===== src/rtl/or_accum16_if.sv =====
// Handshake bundle between the upstream OR stage, the frame accumulator and
// the downstream consumer of completed frame results.
interface or_accum16_if;
  logic [15:0] inA;
  logic        inValid;
  logic        inReady;
  logic [15:0] out;
  logic        outValid;
  logic        outReady;
  logic [3:0]  count;

  modport master (
    output inA,
    output inValid,
    input  inReady,
    input  out,
    input  outValid,
    output outReady,
    input  count
  );

  modport slave (
    input  inA,
    input  inValid,
    output inReady,
    output out,
    output outValid,
    input  outReady,
    output count
  );
endinterface


===== src/rtl/or_accum16.sv =====
// Frame OR accumulator: ORs FRAME_LEN accepted 16-bit words together, then
// holds the result until the downstream stage takes it.
module or_accum16 #(
  parameter int FRAME_LEN = 4
) (
  input  logic         clk,
  input  logic         reset,
  or_accum16_if.slave  bus
);

  typedef enum logic [1:0] {IDLE, ACCUM, HOLD} state_t;

  localparam logic [3:0] LP_LEN = 4'(FRAME_LEN);

  state_t      r_state;
  state_t      w_state_next;
  logic [15:0] r_acc;
  logic [15:0] w_acc_next;
  logic [3:0]  r_count;
  logic [3:0]  w_count_next;
  logic [3:0]  w_count_inc;

  assign w_count_inc = r_count + 4'd1;

  always_ff @(posedge clk) begin
    if (reset) begin
      r_state <= IDLE;
      r_acc   <= 16'h0000;
      r_count <= 4'd0;
    end else begin
      r_state <= w_state_next;
      r_acc   <= w_acc_next;
      r_count <= w_count_next;
    end
  end

  always_comb begin
    w_state_next = r_state;
    w_acc_next   = r_acc;
    w_count_next = r_count;
    case (r_state)
      IDLE: begin
        // First word replaces the accumulator so nothing stale leaks in.
        if (bus.inValid) begin
          w_acc_next   = bus.inA;
          w_count_next = 4'd1;
          w_state_next = (LP_LEN == 4'd1) ? HOLD : ACCUM;
        end
      end
      ACCUM: begin
        if (bus.inValid) begin
          w_acc_next   = r_acc | bus.inA;
          w_count_next = w_count_inc;
          w_state_next = (w_count_inc == LP_LEN) ? HOLD : ACCUM;
        end
      end
      HOLD: begin
        if (bus.outReady) begin
          w_acc_next   = 16'h0000;
          w_count_next = 4'd0;
          w_state_next = IDLE;
        end
      end
      default: begin
        w_state_next = IDLE;
        w_acc_next   = 16'h0000;
        w_count_next = 4'd0;
      end
    endcase
  end

  assign bus.inReady  = (r_state != HOLD);
  assign bus.outValid = (r_state == HOLD);
  assign bus.out      = r_acc;
  assign bus.count    = r_count;

endmodule

===== src/flat_wrapper.sv =====
// flat-port wrapper written by rule: the top's interface ports become plain ports
module or_accum16_flat 
#(
  parameter int FRAME_LEN = 4
)
  (clk, reset, bus_inA, bus_inValid, bus_inReady, bus_out, bus_outValid, bus_outReady, bus_count);
  or_accum16_if bus_i ();
  input  logic clk;
  input  logic reset;
  input wire logic [$bits(bus_i.inA)-1:0] bus_inA;
  input wire logic [$bits(bus_i.inValid)-1:0] bus_inValid;
  output wire logic [$bits(bus_i.inReady)-1:0] bus_inReady;
  output wire logic [$bits(bus_i.out)-1:0] bus_out;
  output wire logic [$bits(bus_i.outValid)-1:0] bus_outValid;
  input wire logic [$bits(bus_i.outReady)-1:0] bus_outReady;
  output wire logic [$bits(bus_i.count)-1:0] bus_count;
  assign bus_i.inA = bus_inA;
  assign bus_i.inValid = bus_inValid;
  assign bus_inReady = bus_i.inReady;
  assign bus_out = bus_i.out;
  assign bus_outValid = bus_i.outValid;
  assign bus_i.outReady = bus_outReady;
  assign bus_count = bus_i.count;
  or_accum16 #(.FRAME_LEN(FRAME_LEN)) u_core (.clk(clk), .reset(reset), .bus(bus_i));
endmodule

===== config.mk =====
export PLATFORM = asap7
export DESIGN_NAME = or_accum16_flat
export DESIGN_NICKNAME = d
export VERILOG_FILES = /design/src/rtl/or_accum16_if.sv /design/src/rtl/or_accum16.sv /design/src/flat_wrapper.sv
export SDC_FILE = /design/constraint.sdc
export NUM_CORES = 1
export LEC_CHECK = 0
export ABC_AREA = 1
export BUFFER_PORTS_ARGS = -buffer_cell BUFx4_ASAP7_75t_R
export CAP_MARGIN = 20
export CORE_ASPECT_RATIO = 1.75
export CORE_MARGIN = 1.5
export CORE_UTILIZATION = 45
export CORNER = TC
export DETAILED_ROUTE_END_ITERATION = 16
export PLACE_DENSITY = 0.79
export SYNTH_ARGS = -nofsm -noshare
export SYNTH_HDL_FRONTEND = slang
export SYNTH_SLANG_ARGS = --single-unit

===== constraint.sdc =====
# times in ps, capacitances in fF
create_clock -name clk -period 280 [get_ports clk]
set_clock_uncertainty 15 [all_clocks]
set_input_delay 28 -clock clk [delete_from_list [all_inputs] [get_ports clk]]
set_output_delay 28 -clock clk [all_outputs]
set_load 3 [all_outputs]

# Word level (Yosys, flattened, before mapping)
# Cells that the tools add are included.
[totals] inputBits=20 regBits=22 output_inout_bits=22
[op_classes] n_reduce_logical=2 add_sub_neg=1 bitwise=1 eq_ne=7 mux=13
[ops] cell="16-bit 2-to-1 mux" n=3
[ops] cell="16-bit case mux with 3 select lines" n=1
[ops] cell="16-bit OR" n=1
[ops] cell="4-bit 2-to-1 mux" n=3
[ops] cell="4-bit case mux with 3 select lines" n=1
[ops] cell="2-bit 2-to-1 mux" n=4
[ops] cell="2-bit != test (second input constant)" n=3
[ops] cell="2-bit case mux with 3 select lines" n=1
[ops] cell="4-bit by 1-bit adder with 4-bit output (second input constant)" n=1
[ops] cell="4-bit by 3-bit equality test with 1-bit output (second input constant)" n=1
[ops] cell="3-bit AND reduction" n=1
[ops] cell="2-bit by 1-bit equality test with 1-bit output (second input constant)" n=1
[ops] cell="2-bit equality test (second input constant)" n=1
[ops] cell="2-bit logical NOT" n=1
[ops] cell="2-bit by 1-bit != test with 1-bit output (second input constant)" n=1

# Logic depth before layout (Yosys ltp)
# Gate-level depths: netlist of the first run.
[depth] ltp_word=5 ltp_mapped=6 ltp_nobuf=5

# Worst setup path after synthesis of the first run
# Ideal clock, no wire load.
[synth_timing] path_type="flip-flop to flip-flop" start="register u_core.r_state[0]" end="register u_core.r_acc[10] (netlist: u_core.bus.out[10])" stages_incl_launch_ff=7 path_slack_ps=33.9 synth_period_minus_slack_ps=246.1 n_path_buf=1 arrival_ps=209.6 cell_sequence="DFFHQNx1 -> INVx2 -> NOR2x2 -> AOI21x1 -> BUFx6f -> NAND3x1 -> AOI21x1"
[synth_between] elab_chain_len=3 elab_cells_between_ends=8
[synth_rtl] element="start, declared" line="or_accum16.sv:15" text="state_t r_state;"
[synth_rtl] element="start signal, assigned" line="or_accum16.sv:31" text="r_state <= w_state_next;"
[synth_rtl] element="2-bit equality test *"
[synth_rtl] element="named net bus_outValid" line="flat_wrapper.sv:14" text="output wire logic [$bits(bus_i.outValid)-1:0] bus_outValid;"
[synth_rtl] element="2-bit by 1-bit != test with 1-bit output (no line)"
[synth_rtl] element="3-bit AND reduction (no line)"
[synth_rtl] element="end signal, assigned" line="or_accum16.sv:32" text="r_acc <= w_acc_next;"
[synth_rtl] element="end, declared" line="or_accum16.sv:17" text="logic [15:0] r_acc;"
# The timed path passes the listed nets; every way through them passes the cells marked *.
# A chain may end at the register's enable or synchronous reset.

# Final worst setup path of the first run
[layout_timing] start="register u_core.r_state[1]" end="register u_core.r_acc[3] (netlist: u_core.bus.out[3])"
[layout_between] elab_chain_len=3 elab_cells_between_ends=8
[layout_rtl] element="2-bit equality test (tied with other cells)" line="or_accum16.sv:41" text="case (r_state)"
[layout_rtl] element="2-bit by 1-bit != test with 1-bit output (no line) / 2-bit != test (equally long branches)"
[layout_rtl] element="3-bit AND reduction (no line)"
# Parallel ways exist; a longest one is shown, timed or not.

==> results.md, run 1 <==
GRT:
- In the global route stage, overall resource usage came out at between 5 and 6%.
- The largest net degree at the start of global routing is 23.
- The number of global-route vias before repair is around 1500.
- The total grt overflow is 0.
- The first-pass GRT wire length is between 600 and 700 um.

Timing:
- The relative slew slack is around 75%.
- The minimum setup slack in the final design is 21.7 ps.
- The final setup violation count is 0.
- Adding up every negative setup slack in the final design gives 0 ps.
- In the finished design, the share of the clock period the worst path needs comes to 92.3%.
- The count of final hold-check violations was 0.
- Counting I/O delays and the setup requirement, the final critical path takes around 260 ps.
- The maximum achievable frequency is slightly below 4000 MHz.
- For the pin with the worst max-slew slack, the measured transition is between 70 and 80 ps.
- Setup repair after global routing left no endpoint under its margin.
- The max-slew violation count was 0.

Floorplan:
- After floorplanning, the core was sized to cover ~43 sq um.
- For this configuration, the core starts out at a cell density of between 40% and 50%.
- The die width is between 8 and 9 um.
- The area of the die is about 94 sq um.
- The top-level port count is 42.
- The floorplan row count is 32.
- The die height is between 10 and 15 um.

Synth:
- Counting distinct cell types in the post-synthesis netlist gives 18.
- After synthesis the netlist holds a flip-flop and latch count of 22.
- When the netlist entered floorplanning its net count stood at roughly 180.
- After synthesis, the mean cell area works out to about 0.13 sq um.
- The count of mapped cells out of synthesis is roughly 160.
- Sequential cells were found to cover between 30% and 40% of the synthesized design area.
- The total standard cell area after synthesis is between 15 and 20 sq um.
- For this run, the number of Yosys warnings is 1.

Detailed routing:
- The first TritonRoute pass finished after 3 iterations.
- Wire segments on M4 add up to slightly above 40 um in the final route.
- In the routed design, unresolved DRC markers number 0.
- In the routed layout, each cell is associated on average with a via count of between 5 and 6.
- For this block, the via count after detailed routing is approximately 1400.
- The remaining antenna violation count is 0.
- The detailed-route wire length is ~390 um.
- The routed design uses between 200 and 250 um of M3 wire.
- The DRC marker count from the first detailed-route iteration is 24.
- After detailed routing, the average wire length per cell comes to 1.45 um.
- After detailed routing, the wire length on M2 is about 130 um.

Clock network:
- At the later pin of the worst-skew pair, clock insertion delay measures slightly below 50 ps.
- The register clock-pin slew on the reported worst setup and hold paths is slightly above 40 ps.
- The number of gates resized after CTS was 0.
- In this run the clock root is driven by a BUFx2.
- The number of buffers added to fix hold violations after cts is 1.
- Once the clock tree was built, the setup fixing pass inserted 0 buffers.
- In this run the deepest clock path goes through 2 buffers.
- The H-tree level count is 1.
- The clock tree from TritonCTS is built.
- Counting every sink on the clock net gives 22.
- The number of clock buffers added by TritonCTS is 3.

Layout:
- The layout overhead on the synthesized area is 30.8%.
- The finished cells cover 26.0 sq um.
- The number of antenna diodes in the final layout is 0.
- The final net count is approximately 220.
- At the end of the flow the core is filled with cells to between 60 and 70%.
- The post-route netlist has between 30 and 40% of its cells at a drive strength greater than 1.

Power and ir drop:
- In this run the power density over the cells is between 7000 and 8000 nW/um^2.
- The maximum resistive drop on vdd is 0.00281 V.
- The design draws 0.200 mW.
- The analysis attributes to cell leakage a power of roughly 22 nW.

Placed design:
- Buffers placed on the I/O ports in this run total 41.
- The pre-CTS setup slack is about 29 ps.
- Detailed placement finished with a half-perimeter wire length of between 300 and 400 um.
- The final RePlAce weighted congestion is roughly 0.54.
- The post-place instance area is ~26 sq um.

Setup path:
- The worst setup path is of the reg -> reg kind.
- The arrival time of data at the critical path endpoint is between 200 and 300 ps.
- The startpoint type of the worst setup path is a flop.
- In this run the worst path has a maximum fanout of 13.
- The type of element capturing the critical path is a flop.
- The worst endpoint required time is about 300 ps.

Hold path:
- The class of the tightest hold or removal check is in -> reg.

Status:
- The flow ran to the end, and the final reports show no timing, DRC or antenna violations.

Run:
- The max-cap check violation count is 0.
## synthesized netlist by cell type, drive strengths merged
library cell   n  area share [%]
BUF           10             4.8
XOR2           2             1.6
NOR3           2             1.6
NAND2         26              11
OAI21          2             1.2
OA21           1            0.51
AO21          16             7.1
AND3           1            0.44
DFFHQN        22              32
AND2           2            0.88
INV           25             5.7
AOI21         24              14
NAND3         19              15
NOR2           6             2.9
## kinds of logic after synthesis
kind of cell	Yosys count	share of synthesized area (%)
and+or+nand+nor	56	32.7
AOI/OAI and AO/OA	43	22.9
buffers and inverters	35	10.5
DFF	22	32.3
xor gates and xnor gates	2	1.62
## area by class of cell
cell class / instances / area, sq um
Fill cell: 249 / 17.0
Multi-Input combinational cell: 101 / 11.3
Sequential cell: 22 / 6.42
Timing Repair Buffer: 49 / 4.87
Tap cell: 64 / 1.87
Inverter: 25 / 1.12
Clock buffer: 4 / 0.335
## placed cells by master, fill, tap and decap left out, drive strengths merged
master,instances
DFFHQN,22
AND2,2
NAND3,19
INV,25
NOR2,6
AND3,1
BUF,53
OAI21,2
NAND2,26
NOR3,2
OA21,1
XOR2,2
AO21,16
AOI21,24
## state kept, by name, indices dropped and copies added (netlist names)
name              flops
u_core.bus.count      4
u_core.bus.out       16
u_core.r_state        2
## through the flow
stage               cells  hold WS [ps]
floorplan             158          28.5
global placement      260          56.6
detailed placement    260          58.2
CTS                   265          1.89
global route          265          1.43
finish                265          1.58
## report_power, final
| group | leakage, nW | internal, mW | switching (mW) |
|---|---|---|---|
| clock network | 0.341 | 0.0176 | 0.0296 |
| logic | 16.4 | 0.0245 | 0.0288 |
| registers | 4.94 | 0.0970 | 0.00238 |
## critical path, cell delays in order (launching register included)
cell and delay (ps):
DFFHQNx1 82, INVx2 28, NOR2x1 22, AOI21x1 20, BUFx3 43, NAND3x1 17
AOI21x1 14
## metal layers
layer  up-vias  GRT usage, %  part of all wire, %
M1         589             -                    -
M2         755          8.89                   33
M3          59          11.4                   52
M4          18          3.09                   11
M5           0          1.90                  4.4
M6           0             0                    0
M7           -             0                    0
## final timing paths
| path | slack (ps) | to | depth (start not counted) | from |
|---|---|---|---|---|
| min | 2 | u_core.r_state[1] | 4 | bus_outReady |
| max | 22 | u_core.bus.out[3] | 6 | u_core.r_state[1] |
| min reg2reg | 57 | u_core.bus.out[1] | 3 | u_core.bus.out[1] |
| max reg2reg | 22 | u_core.bus.out[3] | 6 | u_core.r_state[1] |
Note: power is estimated with default switching activity, not from simulation.
==> run 2: changes to the inputs <==
CORE_UTILIZATION = 40   (was 45)
PLACE_DENSITY = 0.73   (was 0.79)
clock period = 330 ps   (was 280 ps; I/O delays follow)
==> run 2 against run 1 <==
Against the previous run: register-to-register slack gained 64 ps; global-route usage shrank 0.63 points; utilization shrank 7.0 points; count of clock-buffer cells in the layout shrank 1; worst setup slack gained 58 ps; design area is essentially flat; die area grew 8.5%; largest cell class unchanged; largest power group unchanged.
==> results.md, run 2 (synthesis results as in run 1) <==
Timing:
- The count of final hold-check violations is 0 (unchanged).
- Setup repair after global routing left no endpoint under its margin.
- The relative slew slack was 75.2% (-0.25 points).
- The final critical delay including setup and external delays is 251 ps.
- Timing would allow up to approximately 4000 MHz.
- The final setup violation count was 0 (unchanged).
- The minimum hold slack was 3.88 ps (+2.30 ps).
- The minimum setup slack in the final design was 79.2 ps (+57.6 ps).
- The actual slew at the worst max-slew pin was 79.5 ps (+0.790 ps).
- The portion of the clock cycle consumed by the worst path in the final layout is roughly three quarters.
- The max-slew violation count is 0 (unchanged).
- The final setup TNS was 0 ps (unchanged).

Floorplan:
- The top-level port count is 42 (unchanged).
- The area of the die was 103 sq um (+8.5%).
- The core region area is 48.6 sq um (+13%).
- The initial cell density of the core is 40.8% (-5.4 points).
- The floorplan row count came to 34 (+6.3%).
- The die height is 12.3 um (+4.5%).
- The die width is 8.32 um (+3.8%).

Setup path:
- Walking the worst path, the cells encountered are INVx2 -> NAND2x1 -> BUFx4.
- The worst endpoint required time is 282 ps (-17 ps).
- The highest fanout seen on the critical path is 4 (-9).
- The peak per-stage delay on the critical path is 77 ps (-6 ps).
- The type of element capturing the critical path is an output pin.
- The type of the worst setup path is reg -> out.
- The sum of buffers and inverters on the critical path came to 2 (unchanged).
- The kind of cell adding the most delay to the critical path is flip-flops.
- On the critical path, the stage with the largest delay is an instance of DFFHQNx1.
- STA classifies the critical path startpoint as a flop.
- The arrival time of data at the critical path endpoint is 203 ps (-74 ps).

Layout:
- The count of inserted antenna diode cells is 0 (unchanged).
- The final net count came to 222 (unchanged).
- Leaving out fill and tap cells, the most frequent cells in the layout are BUFx4 (41), NAND2x1 (26), AOI21x1 (24), INVx1 (23), DFFHQNx1 (22).
- The number of filler cells placed in the layout was 288 (+16%).
- The flip-flop count of the largest register, all copies and words added is 16 (unchanged).
- The count of placed standard cells in the final layout, fillers left out was 268 (+1.1%).
- The layout overhead on the synthesized area is 30.9% (about the same).
- The area taken by flip-flops and latches was 6.42 sq um (unchanged).
- The share of cells above drive strength 1 came to 30.0% (-0.35 points).
- The leading cell type in the layout, fill and taps excluded is BUFx4.
- The multi-input combinational cell area was 11.3 sq um (unchanged).

Placed design:
- The final RePlAce weighted congestion came to 0.497 (-7.4%).
- The count of input and output buffers was 41 (unchanged).
- The total instance count after detailed placement was 265 (+1.9%).
- The half-perimeter wire length of the detailed placement result is 300 um (-6.6%).
- The pre-CTS setup slack came to 90.0 ps (+61.5 ps).

Detailed routing:
- The total number of vias is 1355 (-4.6%).
- The average wire per standard cell came to 1.40 um (-3.7%).
- The remaining antenna violation count is 0 (unchanged).
- The average via count per standard cell is 5.06 (-5.7%).
- The total iterations of the first detailed-routing run is 3 (unchanged).
- The detailed-route wire length was 375 um (-2.6%).
- The DRC marker count from the first detailed-route iteration is 3 (-88%).
- The number of DRC violations after detailed routing is 0 (unchanged).

Clock network:
- The H-tree level count is 1 (unchanged).
- The register clock-pin slew on the reported worst setup and hold paths is 37 ps (-4 ps).
- The quantity of gates resized following cts was 0 (unchanged).
- The root buffer selected by CTS is BUFx2.
- The clock tree from TritonCTS is built.
- The maximum clock path buffer count is 2 (unchanged).
- The number of buffers added to fix hold violations after cts came to 0 (-1).
- The number of buffers added by the clock tree synthesis step is 3 (unchanged).
- The source-to-sink clock delay at the later pin of the worst-skew pair came to 48 ps (about the same).
- The number of clock sinks is 22 (unchanged).
- The number of buffers added for setup after CTS is 0 (unchanged).

GRT:
- The number of global-route vias before repair came to 1391 (-6.7%).
- The largest net degree at the start of global routing is 23 (unchanged).
- The first-pass GRT wire length is 608 um (-7.6%).
- The total grt overflow came to 0 (unchanged).
- The total routing resource utilization after global routing is 4.58% (-0.63 points).

Power and ir drop:
- The static leakage power is 21.6 nW (-0.47%).
- The maximum resistive drop on vdd is 0.00275 V (-2.1%).
- The sum of internal, switching and leakage power is 0.162 mW (-19%).
- The power per unit of standard cell area is 6250 nW/um^2 (-19%).

Hold path:
- The tightest min-delay check is of the in -> reg type.

Run:
- The max-cap check violation count is 0 (unchanged).

Status:
- The run finished with clean final reports.
-- run 2: cell types whose count changed in the layout (fill, tap and decap cells not counted), sizes merged --
cell  change
BUF       -1
-- run 2: stage by stage --
| stage | utilization [%] | instance area (sq um) |
|---|---|---|
| 6_report | 53.5 | 26.0 |
| 5_1_grt | 53.5 | 26.0 |
| 4_1_cts | 53.5 | 26.0 |
| 3_5_place_dp | 53.0 | 25.7 |
| 3_3_place_gp | 53.0 | 25.7 |
| 2_1_floorplan | - | 19.8 |
-- run 2: layer usage --
metal	GRT usage [%]	wire, um	part of all wire (%)
M2	8.74	132	35
M3	9.13	179	48
M4	1.78	38	10
M5	2.71	25	6.7
M6	0	0	0
M7	0	0	0
-- run 2: layout make-up --
class / instances / share of cell area, %
multi-input combinational: 101 / 43.7
sequential: 22 / 24.7
clock buffer: 3 / 0.842
tap: 68 / 7.64
inverter: 25 / 4.32
timing repair buffer: 49 / 18.8
-- run 2: worst paths after layout --
| check | from | endpoint | slack, ps | cells after the start |
|---|---|---|---|---|
| max | u_core.r_state[1] | bus_inReady | 79 | 3 |
| min | reset | u_core.bus.count[2] | 4 | 2 |
| max reg2reg | u_core.r_state[1] | u_core.bus.count[3] | 85 | 6 |
| min reg2reg | u_core.bus.out[5] | u_core.bus.out[5] | 57 | 3 |
-- run 2: power breakdown --
group          internal, mW  total (mW)  switching [mW]
sequential           0.0824      0.0844         0.00202
combinational        0.0208      0.0450          0.0242
clock               0.00955      0.0328          0.0233
==> run 3: changes to the inputs <==
ABC_AREA = 0   (was 1)
PLACE_DENSITY = 0.76   (was 0.73)
clock period = 250 ps   (was 330 ps; I/O delays follow)
==> run 3 against run 2 <==
Against the previous run: worst hold slack better by 0.44 ps; critical path depth up 1; register-to-register slack lost 69 ps; largest cell class is now flip-flops and latches; highest routed layer unchanged; sequential share of layout area grew 6.3 points; critical path type unchanged; first-iteration DRC count grew 130%.
==> results.md, run 3 <==
Status:
- The flow ran to the end, and the final reports show no timing, DRC or antenna violations.

Clock network:
- The number of buffers added by the clock tree synthesis step came to 3 (unchanged).
- The maximum clock path buffer count is 2 (unchanged).
- The clock tree from TritonCTS is built.
- The number of clock sinks came to 22 (unchanged).
- The H-tree level count is 1 (unchanged).
- The root buffer selected by CTS is BUFx2.
- The source-to-sink clock delay at the later pin of the worst-skew pair is 47 ps (about the same).
- The register clock-pin slew on the reported worst setup and hold paths is 35 ps (-2 ps).
- The number of buffers added for setup after CTS is 0 (unchanged).
- The quantity of gates resized following cts is 0 (unchanged).

Synth:
- The total standard cell area after synthesis came to 13.1 sq um (-34%).
- The compound-cell area share of the yosys netlist is 29.7% (+6.8 points).
- The cell taking the most area after synthesis is DFFHQNx1.
- The dominant combinational cell family by area after synthesis is compound AO/OA/AOI/OAI gates.
- The arithmetic-cell share of the synthesized area counting full adders, half adders and majority gates is 0% (unchanged).
- By instance count, the leading cell after synthesis is INVx1.
- Sorting the synthesized cells by area gives the leading types as DFFHQNx1 (49%), AO22x2 (11%), INVx1 (9.0%).
- The fraction of the mapped netlist area in simple logic gates is 8.90% (-24 points).
- The portion of synthesized cell area occupied by the leading cell type came to 48.9% (+17 points).
- The count of state elements after synthesis was 22 (unchanged).
- The share of synthesized registers carrying an async set or reset was 0% (unchanged).
- The xor-xnor portion of the synthesized cell area is 0% (-1.6 points).
- Sorting the synthesized cells by how often they occur yields INVx1 (27), DFFHQNx1 (22), AO22x2 (10).
- The yosys synthesis warning count is 1 (unchanged).
- The post-synthesis net count is 115 (-35%).
- The sequential fraction of the synthesis area is 48.9% (+17 points).
- Among all flip-flop cells after synthesis, the most frequent one is DFFHQNx1.
- The count of mapped cells out of synthesis came to 95 (-40%).
- The post-synthesis area per instance came to 0.138 sq um (+9.9%).
- The number of distinct library cells after synthesis is 19 (+1).

Detailed routing:
- The detailed-routing wirelength on M2 is 107 um (-19%).
- The remaining antenna violation count is 0 (unchanged).
- The number of DRC violations after detailed routing came to 0 (unchanged).
- The DRC marker count from the first detailed-route iteration is 7 (+4).
- The average via count per standard cell was 4.96 (-1.8%).
- The average wire per standard cell is 1.44 um (+2.9%).
- The total length of routed M3 wires was 147 um (-18%).
- The routed wire length on M4 is 40 um (+5.3%).
- The total number of vias was 1072 (-21%).
- The total iterations of the first detailed-routing run is 2 (-1).
- The detailed-route wire length is 311 um (-17%).

Setup path:
- The highest fanout seen on the critical path was 5 (+1).
- The worst setup path is captured at an output pin.
- The type of the worst setup path is reg -> out.
- The peak per-stage delay on the critical path came to 59 ps (-17 ps).
- The worst-path cell with the longest stage delay is DFFHQNx1.
- The startpoint type of the worst setup path is a flop.
- The worst endpoint required time is 210 ps (-72 ps).
- Walking the worst path, the cells encountered are BUFx3 -> NAND2x1 -> INVx1 -> BUFx4.
- The arrival time of data at the critical path endpoint was 194 ps (-9 ps).

Floorplan:
- The floorplan row count is 27 (-21%).
- The die width came to 7.33 um (-12%).
- The core region area is 31.1 sq um (-36%).
- The area of the die is 77.5 sq um (-24%).
- The initial cell density of the core was 42.1% (+1.3 points).
- The top-level port count is 42 (unchanged).
- The die height came to 10.6 um (-14%).

GRT:
- The first-pass GRT wire length came to 506 um (-17%).
- The largest net degree at the start of global routing is 18 (-22%).
- The number of global-route vias before repair is 1108 (-20%).
- The total grt overflow is 0 (unchanged).
- The total routing resource utilization after global routing is 5.19% (+0.61 points).

Placed design:
- The pre-CTS setup slack is 19.2 ps (-70.8 ps).
- The final RePlAce weighted congestion came to 0.496 (-0.22%).
- The half-perimeter wire length of the detailed placement result is 246 um (-18%).
- The count of input and output buffers is 41 (unchanged).
- The post-place instance area is 18.8 sq um (-27%).

Timing:
- The maximum achievable frequency is 4280 MHz.
- The minimum hold slack came to 4.32 ps (+0.436 ps).
- The final setup violation count was 0 (unchanged).
- The final critical delay including setup and external delays is ~230 ps.
- The actual slew at the worst max-slew pin was 106 ps (+26.1 ps).
- Setup repair after global routing left no endpoint under its margin.
- The count of final hold-check violations came to 0 (unchanged).
- The final setup TNS is 0 ps (unchanged).
- The relative slew slack is 67.0% (-8.2 points).
- After layout, the worst path uses around 93% of the clock period.
- The max-slew violation count came to 0 (unchanged).
- The minimum setup slack in the final design is 16.3 ps (-62.9 ps).

Layout:
- The count of inserted antenna diode cells is 0 (unchanged).
- The number of filler cells placed in the layout is 159 (-45%).
- The share of cells above drive strength 1 is 53.7% (+24 points).
- The layout overhead on the synthesized area is 58.1%.
- The top cell types in the final layout, fill and taps aside, are BUFx4 (41), INVx1 (27), BUFx2 (26), DFFHQNx1 (22), AO22x2 (10).
- The utilization after layout is 66.6% (+13 points).
- The flip-flop count of the largest register, all copies and words added is 16 (unchanged).
- The library cell used most frequently in the layout, excluding fill and tap cells, is BUFx4.
- The summed area of non-filler cells in the final layout is 20.7 sq um (-20%).
- The final net count came to 184 (-17%).

Power and ir drop:
- The static leakage power is 18.9 nW (-12%).
- The maximum resistive drop on vdd is 0.00260 V (-5.4%).
- The power per unit of standard cell area is 9720 nW/um^2 (+56%).

Hold path:
- The class of the tightest hold or removal check is in -> reg.

Run:
- The max-cap check violation count is 0 (unchanged).
## run 3: final cells by class
class                      count  area (sq um)  area share [%]
clock buffer                   3         0.219            1.06
inverter                      27          1.18            5.70
multi-input combinational     42          5.06            24.4
sequential                    22          6.42            31.0
tap                           54          1.57            7.60
timing repair buffer          68          6.27            30.3
## run 3: routing by layer
layer  part of all wire (%)  track usage, %  vias to the layer above
M6                        0               0                        0
M1                        -               -                      451
M4                       13            3.13                       17
M2                       34            9.43                      534
M3                       47            10.6                       70
M5                      4.8            2.12                        0
M7                        0               0                        -
## run 3: cell families (layout without fill, tap and decap cells)
kind of cell	after synthesis	after routing
buffers and inverters	31	98
AND/OR/NAND/NOR	13	13
AO/OA/AOI/OAI	29	29
flip-flops	22	22
## run 3: what timing repair did
action	in CTS	in global routing
hold buffers	19	4
setup endpoints to repair	0	0
endpoints found under the hold margin	19	4
## run 3: metrics by stage
step	std cells	power (mW)
3_3_place_gp	190	0.158
6_report	216	0.201
4_1_cts	212	0.203
3_5_place_dp	190	0.159
2_1_floorplan	95	0.138
5_1_grt	216	0.209
## run 3: power by group
group	switching (mW)	internal [mW]
clock	0.0290	0.0126
combinational	0.0200	0.0277
sequential	0.00209	0.110
total	0.0511	0.150
## run 3: worst paths after layout
path	endpoint	cells after the start	startpoint	slack (ps)
setup / recovery	bus_outValid	4	u_core.r_state[0]	16
hold / removal	u_core.bus.out[12]	3	bus_inA[12]	4
setup reg to reg	u_core.bus.out[3]	3	u_core.r_state[1]	17
hold reg to reg	u_core.bus.out[13]	2	u_core.bus.out[13]	47
## run 3: worst max-delay path, delay by kind of cell, from the launching register on
| kind | cells | cell delay (ps) |
|---|---|---|
| buf+inv | 3 | 68 |
| flops | 1 | 59 |
| simple gates | 1 | 20 |
